**src/rtl/irq_pkg.sv**
```systemverilog
// Shared constants for the interrupt controller: register offsets,
// CLAIM response layout and the largest supported source count.
package irq_pkg;

    localparam logic [2:0] REG_RAW      = 3'd0;
    localparam logic [2:0] REG_PENDING  = 3'd1;
    localparam logic [2:0] REG_ENABLE   = 3'd2;
    localparam logic [2:0] REG_EDGE     = 3'd3;
    localparam logic [2:0] REG_CLAIM    = 3'd4;
    localparam logic [2:0] REG_COMPLETE = 3'd5;

    localparam int CLAIM_VALID_BIT = 31;
    localparam int MAX_SRC         = 8;

endpackage

```
**src/rtl/irq_prio_enc.sv**
```systemverilog
// Fixed-priority encoder: the lowest-numbered eligible source wins.
module irq_prio_enc
    import irq_pkg::*;
#(
    parameter int NSRC = MAX_SRC
) (
    input  logic [NSRC-1:0] eligible,
    output logic            valid,
    output logic [2:0]      id
);

    // Scanning downwards lets the lowest set index overwrite any higher one.
    always_comb begin
        valid = 1'b0;
        id    = 3'd0;
        for (int i = NSRC - 1; i >= 0; i--) begin
            if (eligible[i]) begin
                valid = 1'b1;
                id    = 3'(i);
            end
        end
    end

endmodule

```
**src/rtl/irq_controller.sv**
```systemverilog
// Memory-mapped interrupt controller with level/edge sources, enable mask,
// fixed-priority claim/complete handshake and a registered CPU interrupt.
module irq_controller
    import irq_pkg::*;
#(
    parameter int         NSRC       = 8,
    parameter logic [7:0] RESET_EDGE = 8'h00
) (
    input  logic            clk,
    input  logic            resetq,
    input  logic            select,
    input  logic [3:0]      we,
    input  logic            rd,
    input  logic [2:0]      addr,
    input  logic [31:0]     wdata,
    output logic [31:0]     rdata,
    input  logic [NSRC-1:0] src,
    output logic            irq
);

    localparam logic [NSRC-1:0] ONE = NSRC'(1);

    logic [1:0]      rst_sync;
    logic            rst_n;
    logic            wr;
    logic            rd_en;
    logic [NSRC-1:0] enable;
    logic [NSRC-1:0] edge_mode;
    logic [NSRC-1:0] pending;
    logic [NSRC-1:0] pending_next;
    logic [NSRC-1:0] inservice;
    logic [NSRC-1:0] prev_src;
    logic [NSRC-1:0] eligible;
    logic [NSRC-1:0] rise;
    logic [NSRC-1:0] w1c;
    logic [NSRC-1:0] claim_set;
    logic [NSRC-1:0] done_clr;
    logic [NSRC-1:0] edge_chg;
    logic            claim_valid;
    logic [2:0]      claim_id;
    logic [31:0]     read_val;
    logic            unused;

    assign unused = &{1'b0, we[3:1], wdata[31:NSRC]};

    // Reset asserts immediately but is released two clock edges later.
    always_ff @(posedge clk or negedge resetq) begin
        if (!resetq) begin
            rst_sync <= 2'b00;
        end else begin
            rst_sync <= {rst_sync[0], 1'b1};
        end
    end

    assign rst_n = rst_sync[1];

    assign wr       = select & we[0];
    assign rd_en    = select & rd;
    assign eligible = pending & enable & ~inservice;

    irq_prio_enc #(
        .NSRC (NSRC)
    ) u_prio_enc (
        .eligible (eligible),
        .valid    (claim_valid),
        .id       (claim_id)
    );

    assign rise      = edge_mode & src & ~prev_src;
    assign w1c       = (wr && addr == REG_PENDING) ? wdata[NSRC-1:0] : '0;
    assign claim_set = (rd_en && addr == REG_CLAIM && claim_valid) ? (ONE << claim_id) : '0;
    assign done_clr  = (wr && addr == REG_COMPLETE) ? (ONE << wdata[2:0]) : '0;
    assign edge_chg  = (wr && addr == REG_EDGE) ? (wdata[NSRC-1:0] ^ edge_mode) : '0;

    // Edge bits: a new rising edge beats a same-cycle clear. Level bits track src.
    // Bits whose mode is being changed start again from a clean pending state.
    assign pending_next = ((edge_mode & (rise | (pending & ~(w1c | claim_set))))
                          | (~edge_mode & src)) & ~edge_chg;

    always_comb begin
        read_val = '0;
        case (addr)
            REG_RAW:     read_val = 32'(src);
            REG_PENDING: read_val = 32'(pending);
            REG_ENABLE:  read_val = 32'(enable);
            REG_EDGE:    read_val = 32'(edge_mode);
            REG_CLAIM: begin
                if (claim_valid) begin
                    read_val[CLAIM_VALID_BIT] = 1'b1;
                    read_val[2:0]             = claim_id;
                end
            end
            default: read_val = '0;
        endcase
    end

    // prev_src follows src every cycle, so a mode change also resyncs it.
    always_ff @(posedge clk or negedge rst_n) begin
        if (!rst_n) begin
            enable    <= '0;
            edge_mode <= RESET_EDGE[NSRC-1:0];
            pending   <= '0;
            inservice <= '0;
            prev_src  <= '0;
            rdata     <= '0;
            irq       <= 1'b0;
        end else begin
            prev_src  <= src;
            pending   <= pending_next;
            inservice <= (inservice | claim_set) & ~done_clr;
            irq       <= |eligible;
            if (wr && addr == REG_ENABLE) begin
                enable <= wdata[NSRC-1:0];
            end
            if (wr && addr == REG_EDGE) begin
                edge_mode <= wdata[NSRC-1:0];
            end
            if (rd_en) begin
                rdata <= read_val;
            end
        end
    end

endmodule

```
**config.mk**
```make
export PLATFORM = asap7
export DESIGN_NAME = irq_controller
export DESIGN_NICKNAME = d
export VERILOG_FILES = /design/src/rtl/irq_pkg.sv /design/src/rtl/irq_prio_enc.sv /design/src/rtl/irq_controller.sv
export SDC_FILE = /design/constraint.sdc
export NUM_CORES = 1
export LEC_CHECK = 0
export CORE_MARGIN = 1
export CORE_UTILIZATION = 60
export CORNER = WC
export CTS_CLUSTER_SIZE = 20
export DETAILED_ROUTE_END_ITERATION = 16
export DONT_BUFFER_PORTS = 1
export PLACE_DENSITY_LB_ADDON = 0.15
export SYNTH_ARGS = -nofsm -noshare
export SYNTH_HDL_FRONTEND = slang
export SYNTH_SLANG_ARGS = --single-unit
export TNS_END_PERCENT = 10
```
**constraint.sdc**
```tcl
# times in ps, capacitances in fF
create_clock -name clk -period 725 [get_ports clk]
set_input_delay 36.25 -clock clk [delete_from_list [all_inputs] [get_ports clk]]
set_output_delay 36.25 -clock clk [all_outputs]
set_load 5 [all_outputs]
```
=== Word-level counts from Yosys, hierarchy flattened ===
Index checks and enable logic that the tools add are counted.

* Register bits: 75
* Latch bits: 0
* RAM bits: 0
* Bits in read-only memories: 0
* Output and inout port bits: 33
* Logic and storage cells: 70
* Memories kept: 0

* Add/subtract/negate cells: 0
* $mul: 0
* Div/mod/pow operators: 0
* $lt $le $gt $ge: 0
* Equal/unequal tests: 5
* Shift-type cells: 2
* Muxes and demuxes: 25
* Bitwise logic cells: 22
* Reductions and logical operators: 8

{| class="wikitable"
|+ Operators with widths
! kind !! number
|-
| AND 8 bit || 9
|-
| NOT 8 bit || 6
|-
| 2-to-1 mux 8 bit || 4
|-
| OR 8 bit || 4
|-
| 2-to-1 mux 3 bit || 9
|-
| case mux 5 bit (4 select lines) || 1
|-
| << shifter 1 x 3 -> 8 bit (first input constant) || 2
|-
| case mux 3 bit (5 select lines) || 1
|-
| 2-to-1 mux 1 bit || 10
|-
| OR reduction 8 bit || 1
|-
| XOR 8 bit || 1
|-
| equality test 3 x 2 -> 1 bit (second input constant) || 2
|-
| equality test 3 bit (second input constant) || 2
|-
| logical AND 1 bit || 6
|-
| equality test 3 x 1 -> 1 bit (second input constant) || 1
|-
| zero test 3 bit || 1
|-
| AND 1 bit || 2
|}

=== Depth between registers and ports, before layout ===
Gate-level depths: netlist (run 1).

* Word-level depth: 19
* Gate-level depth with buffers: 7

=== Modules after synthesis ===
A second synthesis (run 1) with hierarchy kept.

* Cell total of the unflattened synthesis: 328
* Area, all modules: 45.854 µm²

{| class="wikitable"
|+ Modules (own cells, without submodules)
! module !! instances !! cells an instance !! area an instance (µm²) !! seq. area each (µm²)
|-
| irq_controller || 1 || 310 || 44.338 || 19.712
|-
| irq_prio_enc || 1 || 18 || 1.516 || 0.000
|}

=== Least setup slack after synthesis (run 1) ===
OpenSTA, ideal clock, no wires.

* Kind: register to register
* Start point: register enable[0]
* End point: register inservice[6]
* Arrival time: 347.9 ps
* Path slack: 344.1 ps
* Cell stages (with the launch flop): 7
* Buffers on the path: 1
* Clock period less this slack: 380.9 ps
* Path through: DFFASRHQNx1 > NOR2x1 > AO32x1 > OR3x2 > NAND2x1 > OA211x2 > BUFx3

* Cells in the longest elaborated chain, start to end: 7

{| class="wikitable"
|+ Ends and longest elaborated chain
! what !! line !! RTL
|-
| from (decl) || irq_controller.sv:27 || <nowiki>logic [NSRC-1:0] enable;</nowiki>
|-
| from (signal assigned) || irq_controller.sv:113 || <nowiki>enable <= wdata[NSRC-1:0];</nowiki>
|-
| AND 8 bit * (2 in a row) || irq_controller.sv:59 || <nowiki>assign eligible = pending & enable & ~inservice;</nowiki>
|-
| 2-to-1 mux 3 bit / 2-to-1 mux 1 bit (equally long branches) || irq_prio_enc.sv:17 || <nowiki>if (eligible[i]) begin</nowiki>
|-
| << shifter 1 x 3 -> 8 bit / logical AND 1 bit (equally long branches) || irq_controller.sv:71 || <nowiki>assign claim_set = (rd_en && addr == REG_CLAIM && claim_valid) ? (ONE << claim_id) : '0;</nowiki>
|-
| 2-to-1 mux 8 bit * || irq_controller.sv:71 ||
|-
| OR 8 bit * || irq_controller.sv:110 || <nowiki>inservice <= (inservice | claim_set) & ~done_clr;</nowiki>
|-
| AND 8 bit * || irq_controller.sv:110 ||
|-
| to (signal assigned) || irq_controller.sv:110 ||
|-
| to (decl) || irq_controller.sv:31 || <nowiki>logic [NSRC-1:0] inservice;</nowiki>
|}

Every way passes the cells marked *; elsewhere a longest branch is shown, timed or not.
A chain may end at the register's enable or synchronous reset.

=== Worst setup path in the final report (run 1) ===
* Start point: register enable[0]
* End point: register inservice[5]

Same word-level chain as after synthesis.

==> metrics.yaml, run 1 <==
path_buf_inv: 0
synth_cell_type_count: 36
finalWirelength_mm: 1.032
min_period_ps: 415.7
synthCells: 328
nets: 503
stdcell_count: 517
leakagePower_nw: 459.1
startpoint: "enable[0]$_DFFE_PN0P_"
cp_slowest_cell: "DFFASRHQNx1"
fin_worst_skew_ps: 10.28
tns_ps: 0
critPathTopFamily: "compound AO/OA/AOI/OAI gates"
end_kind: "flip-flop"
clk_latency_ps: 90
finalPower_mw: 0.1902
place_inst: 430
diodes: 0
yosys-top-cells-count: "52 x DFFASRHQNx1, 38 x INVx1, 35 x BUFx2"
num_vias: 3606
syn_avg_cell_area_sq_um: 0.1400
post-synth-top-area-fraction: 0.4293
crit_top_cell: "AO32x1"
maxSlewHeadroom: 0.2157
grt_max_degree: 33
root_buffer: "BUFx2"
crit_required_ps: 786
critPathLaunchType: "flip-flop"
cts_tree: "built"
yosysMostFrequentCell: "DFFASRHQNx1"
first_global_vias: 3195
hp-class: "in2reg"
firstDrtPassIters: 4
crit_path_end: "inservice[5]$_DFF_PN0_"
period_share: 0.5734
synth_top_cell_by_area: "DFFASRHQNx1"
r2r_cells: 5
drc: 0
numPortBuffers: 0
avgViaCountPerCell: 6.975
post_cts.repair.setup_buffers: 0
hold_ws_ps: 2.661
core_sq_um: 75.12
rows: 32
dp_slack_ps: 328.5
cp_cell_sequence: "NOR2x1 -> AO32x1 -> OR4x1 -> AO32x1 -> AOI21x1"
synth_seq_area_share: 0.4293
drive_gt1_frac: 0.3576
fmax_mhz: 2405
grt_usage: 0.1095
path_depth: 5
cts_sinks: 52
initial_utilization: 0.6112
ys_ff_latch: 52
drtIter0Drc: 125
cts_buffers: 5
min_delay_path_depth: 3
status: "completed"
synth_area_sq_um: 45.91
gr-total-overflow: 0
yosys_warnings: 1
rsz0062_at_grt: "false"
rrSetupSlack_ps: 309
timing.rr.end: "inservice[5]$_DFF_PN0_"
hpwl_um: 667.6
holdCritStartpoint: "addr[2]"
cts_resized: 0
worst_pin_slew_ps: 251.0
hold_viol: 0
maxSlewViolCount: 0
crit_fanout: 6
crit_type: "reg2reg"
htree_levels: 2
critical_path.max_stage_delay_ps: 131
maxCapViolations: 0
finalSetupViolations: 0
globalplace.congestion: 0.5329
io_pins: 84
die_h_um: 10.75
die-area_sq_um: 115.5
cts_buffer_depth: 2
antenna_left: 0
fin_ws_ps: 309.3
p_per_area_mw_per_mm2: 3472
ys.flop_type: "DFFASRHQNx1"
grt_pass1_wl_mm: 1.585
wl_per_cell_um: 1.996
chipWidth_um: 10.75
area_delta_synth_final_pct: 19.34
clkTransAtPathRegs_ps: 74
async_reset_ff_frac: 1.000
peakVddDrop_v: 0.0009365
ys_top_cells_by_area: "DFFASRHQNx1 43%, BUFx2 5.6%, OA21x2 5.3%"
r2r_start: "enable[0]$_DFFE_PN0P_"
worstPathArrival_ps: 477
cell type report:
type                       count  area (sq um)
timing repair buffer          80         5.832
tie                           76         3.324
clock buffer                   6        0.5395
inverter                      38         1.677
fill                         411         20.32
tap                           64         1.866
clock inverter                 2        0.1750
multi-input combinational    199         21.67
sequential                    52         19.71
timing repair:
action	4_1_cts	5_1_grt
hold buffers	71	8
hold endpoints to repair	50	8
setup endpoints to repair	0	0
worst min-delay path by stage:
stage	slack [ps]	end
6_report	3	rdata[0]$_DFFE_PN0P_
2_1_floorplan	8	rst_sync[0]$_DFF_PN0_
4_1_cts	0.3	rdata[4]$_DFFE_PN0P_
5_1_grt	0.3	rdata[0]$_DFFE_PN0P_
3_3_place_gp	8	rst_sync[0]$_DFF_PN0_
3_5_place_dp	8	rst_sync[1]$_DFF_PN0_
kinds of logic after synthesis:
family                    after synthesis  synth area share
buffers and inverters                  75           0.09686
DFF                                    52            0.4293
other                                   2          0.001905
and+or+nand+nor                        89            0.1797
AOI/OAI and AO/OA                     102            0.2642
xor gates and xnor gates                8           0.02795
sequential cells by signal, summed over array words and instances, names as in the netlist:
| name | count |
|---|---|
| edge_mode | 8 |
| enable | 8 |
| inservice | 8 |
| irq | 1 |
| pending | 8 |
| prev_src | 8 |
| rdata | 9 |
| rst_sync | 2 |
per-stage QoR:
stage / utilization / cell area (sq um)
after floorplan: - / 49.15
final: 0.7294 / 54.79
after global routing: 0.7294 / 54.79
after detailed placement: 0.6432 / 48.32
after global placement: 0.6432 / 48.32
after CTS: 0.7217 / 54.21
worst register-to-register path: stages (launching register included):
cell and delay (ps):
DFFASRHQNx1 131, NOR2x1 33, AO32x1 73, OR4x1 75
AO32x1 56, AOI21x1 20
cell usage in the layout, fill, tap and decap left out, drive strengths merged:
master,n
BUF,86
TIEHI,53
DFFASRHQN,52
INV,40
OA21,24
TIELO,23
AO21,20
NAND2,18
NOR2,16
OR3,13
AOI21,12
AND2,10
OA211,10
AND3,8
OR4,8
AOI211,8
OR2,7
XOR2,7
OA22,7
AO32,6
AND4,4
OA33,3
AO22,3
OAI22,3
AO33,2
AND5,2
NAND3,2
AOI22,1
NOR3,1
OAI21,1
XNOR2,1
OA31,1
AOI221,1
metal layers:
layer  up-vias  routed length (um)  track usage
M1        1296                   -            -
M2        1944                 343       0.2667
M3         330                 480       0.2124
M4          36                 173      0.03228
M5           0                  34      0.02646
M6           0                   0            0
M7           -                   0            0
power by group:
part | internal (mW) | switching [mW]
clock | 0.0105 | 0.0219
sequential | 0.0709 | 0.0133
combinational | 0.0371 | 0.0361
total | 0.118 | 0.0713
No activity file was read; power rests on OpenSTA's default activity.
==> run 2, diff against run 1 <==
--- a/config.mk
+++ b/config.mk
@@ -5,6 +5,7 @@
 export SDC_FILE = /design/constraint.sdc
 export NUM_CORES = 1
 export LEC_CHECK = 0
+export ABC_AREA = 1
 export CORE_MARGIN = 1
 export CORE_UTILIZATION = 60
 export CORNER = WC
==> constraint.sdc (replaced) <==
# times in ps, capacitances in fF
create_clock -name clk -period 410 [get_ports clk]
set_input_delay 20.5 -clock clk [delete_from_list [all_inputs] [get_ports clk]]
set_output_delay 20.5 -clock clk [all_outputs]
set_load 5 [all_outputs]
==> run 2 against run 1 <==
The flow now finishes with violations (negative setup slack). Total power increased by 81%. Utilization increased by 3.9 points. Sequential share of layout area decreased by 2.3 points. Sequential power increased by 78%. Clock power increased by 69%. Synthesized cell count increased by 6.1%. Clock-buffer cell count increased by 1. Wire length decreased by 0.29%. First-iteration DRC count decreased by 58%. Critical path depth increased by 3. Register-to-register slack got worse by 310 ps. Clock skew decreased by 0.50 ps. Critical path type unchanged. Critical endpoint unchanged. Highest routed layer unchanged.
==> metrics.yaml, run 2 <==
status: "complete, but fails checks"
violations: "negative setup slack"
post-synth-top-area-fraction: 0.4199
grt_pass1_wl_mm: 1.649
syn_avg_cell_area_sq_um: 0.1349
p_comb_frac: 0.406
grt_max_degree: 31
min_period_ps: 411.7
synth_top_cell_by_area: "DFFASRHQNx1"
dpl-instance-area_sq_um: 51.23
finalPower_mw: 0.3445
cts_sinks: 52
regMostFlops: "rdata"
cts_buffer_depth: 2
yosysMostFrequentCell: "DFFASRHQNx1"
clk_latency_ps: 86
power.switching_mw: 0.1330
synth_area_sq_um: 46.95
diodes: 0
ys_top_cells_by_area: "DFFASRHQNx1 42%, OAI21x1 5.5%, BUFx2 5.0%"
leakagePower_nw: 550.2
num_vias: 3589
firstDrtPassIters: 6
power.share.clock: 0.158
period_share: 1.004
gr-total-overflow: 0
worstPathArrival_ps: 470
finalWirelength_mm: 1.029
finalSetupViolations: 5
clkTransAtPathRegs_ps: 68
synth_cell_type_count: 34
hold_ws_ps: 2.664
hold_viol: 0
critPathLaunchType: "flip-flop"
globalplace.congestion: 0.5637
drive_gt1_frac: 0.3498
chipWidth_um: 10.85
area_delta_synth_final_pct: 24.50
tns_ps: -5.498
fin_ws_ps: -1.697
ys_ff_latch: 52
seqPwrFrac: 0.436
p_sw_frac: 0.3861
yosys-top-cells-count: "52 x DFFASRHQNx1, 48 x INVx1, 32 x BUFx2"
hp-class: "in2reg"
final.fill_count: 388
core_sq_um: 76.05
htree_levels: 2
die-area_sq_um: 117.6
drtIter0Drc: 53
p_per_area_mw_per_mm2: 5893
maxSlewHeadroom: 0.4653
largest_register_ffs: 9
crit_required_ps: 468
ys.flop_type: "DFFASRHQNx1"
crit_type: "reg2reg"
fmax_mhz: 2429
final_common_cell: "BUFx2"
final_cell_area_sq_um: 58.45
crit_fanout: 5
first_global_vias: 3440
cts_tree: "built"
rrSetupSlack_ps: -2
synth_seq_area_share: 0.4199
layout_common_cells: "114 x BUFx2, 53 x TIEHIx1, 52 x DFFASRHQNx1, 46 x INVx1, 24 x NOR2x1"
end_kind: "flip-flop"
maxSlewViolCount: 0
cts_buffers: 5
async_reset_ff_frac: 1.000
grt_usage: 0.1095
drc: 0
fin_worst_skew_ps: 9.775
p_int_mw: 0.2109
numPortBuffers: 0
avgViaCountPerCell: 6.296
yosys_warnings: 1
dp_slack_ps: 2.299
root_buffer: "BUFx2"
synthCells: 348
maxCapViolations: 0
nets: 557
die_h_um: 10.85
initial_utilization: 0.6173
rsz0062_at_grt: "true"
antenna_left: 0
io_pins: 84
wl_per_cell_um: 1.805
peakVddDrop_v: 0.002140
hpwl_um: 705.5
worst_pin_slew_ps: 171.1
rows: 32
## run 2: changes by cell type in the layout (fill, tap and decap cells not counted), sizes merged, moves of 7 or more
cell   change
XOR2       -7
INV       +20
OA211     -10
OA21      -18
OR3        -7
NOR2       +8
AOI21      +7
AND2       +9
OAI21     +21
BUF       +36
## run 2: timing repair
| item | CTS | global route |
|---|---|---|
| hold endpoints to repair | 50 | 2 |
| setup endpoints to repair | 10 | 14 |
| setup buffers | 3 | 3 |
| hold buffers | 80 | 2 |
| pin swaps | 1 | 6 |
| resized for setup | 1 | 3 |
## run 2: power groups by stage
stage	clock network [mW]	logic, mW	registers [mW]
after detailed placement	0	0.115	0.154
after global placement	0	0.113	0.153
after global routing	0.0584	0.146	0.152
after floorplan	0	0.106	0.149
final	0.0546	0.140	0.150
after CTS	0.0557	0.134	0.150
## run 2: logic make-up after synthesis
group,count (synthesis),synth area share
buffers and inverters,98,0.1233
other,2,0.001863
flip-flops,52,0.4199
AND/OR/NAND/NOR,102,0.2177
AO/OA/AOI/OAI,94,0.2373
## run 2: routing by layer
metal  routed length, um  global-route usage  part of all wire
M7                     0                   0                 0
M6                     0                   0                 0
M5                    48             0.03611             0.047
M4                   115             0.02909              0.11
M3                   536              0.2384              0.52
M2                   329              0.2282              0.32
## run 2: critical path, stage by stage, from the launching register on
cell and delay (ps):
DFFASRHQNx1 113, INVx1 30, AND3x4 50, AOI211x1 20, OAI21x1 58, NAND3x1 45, INVx2 25, NAND2x1 19
AOI21x1 21
## run 2: final timing paths
kind / start / end / depth (start not counted)
worst max-delay path: pending[4]$_DFF_PN0_ / inservice[5]$_DFF_PN0_ / 8
worst min-delay path: we[0] / enable[4]$_DFFE_PN0P_ / 3
worst max register to register: pending[4]$_DFF_PN0_ / inservice[5]$_DFF_PN0_ / 8
worst min register to register: rst_sync[0]$_DFF_PN0_ / rst_sync[1]$_DFF_PN0_ / 1
max in group asynchronous: rst_sync[1]$_DFF_PN0_ / pending[3]$_DFF_PN0_ / 2
min in group asynchronous: resetq / rst_sync[0]$_DFF_PN0_ / 6
## run 2: area by class of cell
| cell class | instances | area, sq um | share of cell area |
|---|---|---|---|
| inverters | 60 | 2.872 | 0.04914 |
| multi-input cells | 196 | 21.37 | 0.3657 |
| flip-flops and latches | 52 | 19.71 | 0.3372 |
| repair buffers | 115 | 8.661 | 0.1482 |
| well taps | 64 | 1.866 | 0.03193 |
| tie cells | 76 | 3.324 | 0.05687 |
| clock buffers | 7 | 0.6415 | 0.01098 |
## run 2: stage by stage
| stage | utilization | instances |
|---|---|---|
| floorplan | - | 422 |
| global placement | 0.6737 | 475 |
| detailed placement | 0.6737 | 475 |
| CTS | 0.7621 | 565 |
| global route | 0.7686 | 570 |
| finish | 0.7686 | 570 |
==> run 3, diff against run 2 <==
--- a/config.mk
+++ b/config.mk
@@ -6,8 +6,10 @@
 export NUM_CORES = 1
 export LEC_CHECK = 0
 export ABC_AREA = 1
+export CELL_PAD_IN_SITES_DETAIL_PLACEMENT = 0
+export CELL_PAD_IN_SITES_GLOBAL_PLACEMENT = 2
 export CORE_MARGIN = 1
-export CORE_UTILIZATION = 60
+export CORE_UTILIZATION = 40
 export CORNER = WC
 export CTS_CLUSTER_SIZE = 20
 export DETAILED_ROUTE_END_ITERATION = 16
==> run 3 against run 2 <==
The flow now finishes without violations. Via count down 2.2%. Cell count up 3.0%. First-iteration DRC count down 17%. Sequential cell count unchanged. Wire length up 1.6%. Combinational power about the same. Clock skew down 2.3 ps. Clock-buffer cell count up 1. Sequential power about the same. Fmax up 1.9%. Critical path type unchanged.
==> metrics.yaml, run 3 (same netlist as run 2, synthesis figures left out) <==
core_sq_um: 113.7
crit_type: "reg2reg"
wl_per_cell_um: 1.780
crit_fanout: 4
end_kind: "flip-flop"
min_period_ps: 404.0
busiest_layer: "M2"
worstPathArrival_ps: 463
fin_ws_ps: 5.966
drtIter0Drc: 44
largest_register_ffs: 9
finalPower_mw: 0.3649
maxCapViolations: 0
nets: 559
htree_levels: 2
fin_worst_skew_ps: 7.451
multiInputGateArea_sq_um: 21.37
cts_tree: "built"
drc: 0
cts_buffer_depth: 2
area_delta_synth_final_pct: 26.83
power.share.clock: 0.211
firstDrtPassIters: 4
p_per_area_mw_per_mm2: 6129
grt.m3_usage: 0.1605
finalSetupViolations: 0
regMostFlops: "rdata"
seqPwrFrac: 0.411
antenna_left: 0
maxSlewViolCount: 0
cts_buffers: 5
die_h_um: 12.83
dp_slack_ps: -3.058
grt_pass1_wl_mm: 1.653
clkTransAtPathRegs_ps: 45
rsz0062_at_grt: "true"
drive_gt1_frac: 0.3536
first_global_vias: 3289
crit_required_ps: 469
hp-class: "in2reg"
final.fill_count: 660
numPortBuffers: 0
grt_max_degree: 28
period_share: 0.9854
status: "completed"
avgViaCountPerCell: 5.981
worst_pin_slew_ps: 176.3
maxSlewHeadroom: 0.4492
leakagePower_nw: 573.3
dpl-instance-area_sq_um: 52.69
num_vias: 3511
cts_sinks: 52
grt_use_m4: 0.02623
final_common_cell: "BUFx2"
grt_usage: 0.08123
fmax_mhz: 2475
register_area_sq_um: 19.71
p_comb_frac: 0.377
critPathLaunchType: "flip-flop"
hold_viol: 0
power.switching_mw: 0.1336
diodes: 0
place_inst: 503
final_cell_area_sq_um: 59.54
p_int_mw: 0.2308
p_sw_frac: 0.3660
stdcell_count: 587
root_buffer: "BUFx4"
die-area_sq_um: 164.7
hpwl_um: 727.8
globalplace.congestion: 0.5676
rows: 39
layout_common_cells: "109 x BUFx2, 53 x TIEHIx1, 52 x DFFASRHQNx1, 46 x INVx1, 24 x NOR2x1"
io_pins: 84
initial_utilization: 0.4128
peakVddDrop_v: 0.003244
clk_latency_ps: 88
finalWirelength_mm: 1.045
chipWidth_um: 12.83
hold_ws_ps: 5.062
grt_util_m2: 0.1904
gr-total-overflow: 0
## run 3: cell types whose count changed in the layout (fill, tap and decap cells not counted), sizes merged
cell / before / now
BUF: 122 / 125
## run 3: critical path, stage by stage (launching register included)
cell         delay, ps
DFFASRHQNx1        104
INVx1               28
NOR3x1              29
BUFx3               40
AOI211x1            27
OAI21x1             38
INVx3               30
NAND2x2             23
OR2x2               40
AOI21x1             17
## run 3: routing by layer
metal	routed length (um)	vias up	part of all wire
M7	0	-	0
M6	0	0	0
M5	28	0	0.027
M4	85	33	0.081
M3	502	172	0.48
M2	429	1942	0.41
M1	-	1364	-
## run 3: power groups by stage
| stage | clock network, mW | logic [mW] | registers, mW |
|---|---|---|---|
| after floorplan | 0 | 0.106 | 0.149 |
| after global placement | 0 | 0.122 | 0.153 |
| after detailed placement | 0 | 0.122 | 0.153 |
| after CTS | 0.0788 | 0.137 | 0.150 |
| after global routing | 0.0823 | 0.146 | 0.152 |
| final | 0.0772 | 0.138 | 0.150 |
## run 3: final cells by class
type | count | area share
multi-input cells | 196 | 0.3590
flip-flops and latches | 52 | 0.3310
repair buffers | 117 | 0.1491
tie cells | 76 | 0.05583
inverters | 60 | 0.04848
well taps | 78 | 0.03820
clock buffers | 8 | 0.01836
## run 3: path summary, 6_finish.rpt
| path | cells after the start | start | end | slack, ps |
|---|---|---|---|---|
| min reg2reg | 1 | rst_sync[0]$_DFF_PN0_ | rst_sync[1]$_DFF_PN0_ | 69 |
| max in group asynchronous | 2 | rst_sync[1]$_DFF_PN0_ | edge_mode[3]$_DFFE_PN0P_ | 174 |
| max | 9 | inservice[5]$_DFF_PN0_ | inservice[7]$_DFF_PN0_ | 6 |
| max reg2reg | 9 | inservice[5]$_DFF_PN0_ | inservice[7]$_DFF_PN0_ | 6 |
| min in group asynchronous | 5 | resetq | rst_sync[1]$_DFF_PN0_ | 6 |
| min | 3 | wdata[1] | enable[1]$_DFFE_PN0P_ | 5 |
## run 3: what timing repair did
item | in CTS | in global routing
endpoints found under the setup margin | 4 | 16
pin swaps | 0 | 5
hold buffers | 72 | 1
gates resized for setup | 1 | 5
setup buffers | 0 | 3
endpoints found under the hold margin | 50 | 1
## run 3: per-stage QoR
step | TNS (ps) | util
finish | 0 | 0.5236
global route | -119.2 | 0.5236
CTS | 0 | 0.5192
detailed placement | -6.298 | 0.4633
global placement | -3.345 | 0.4633
floorplan | 0 | -
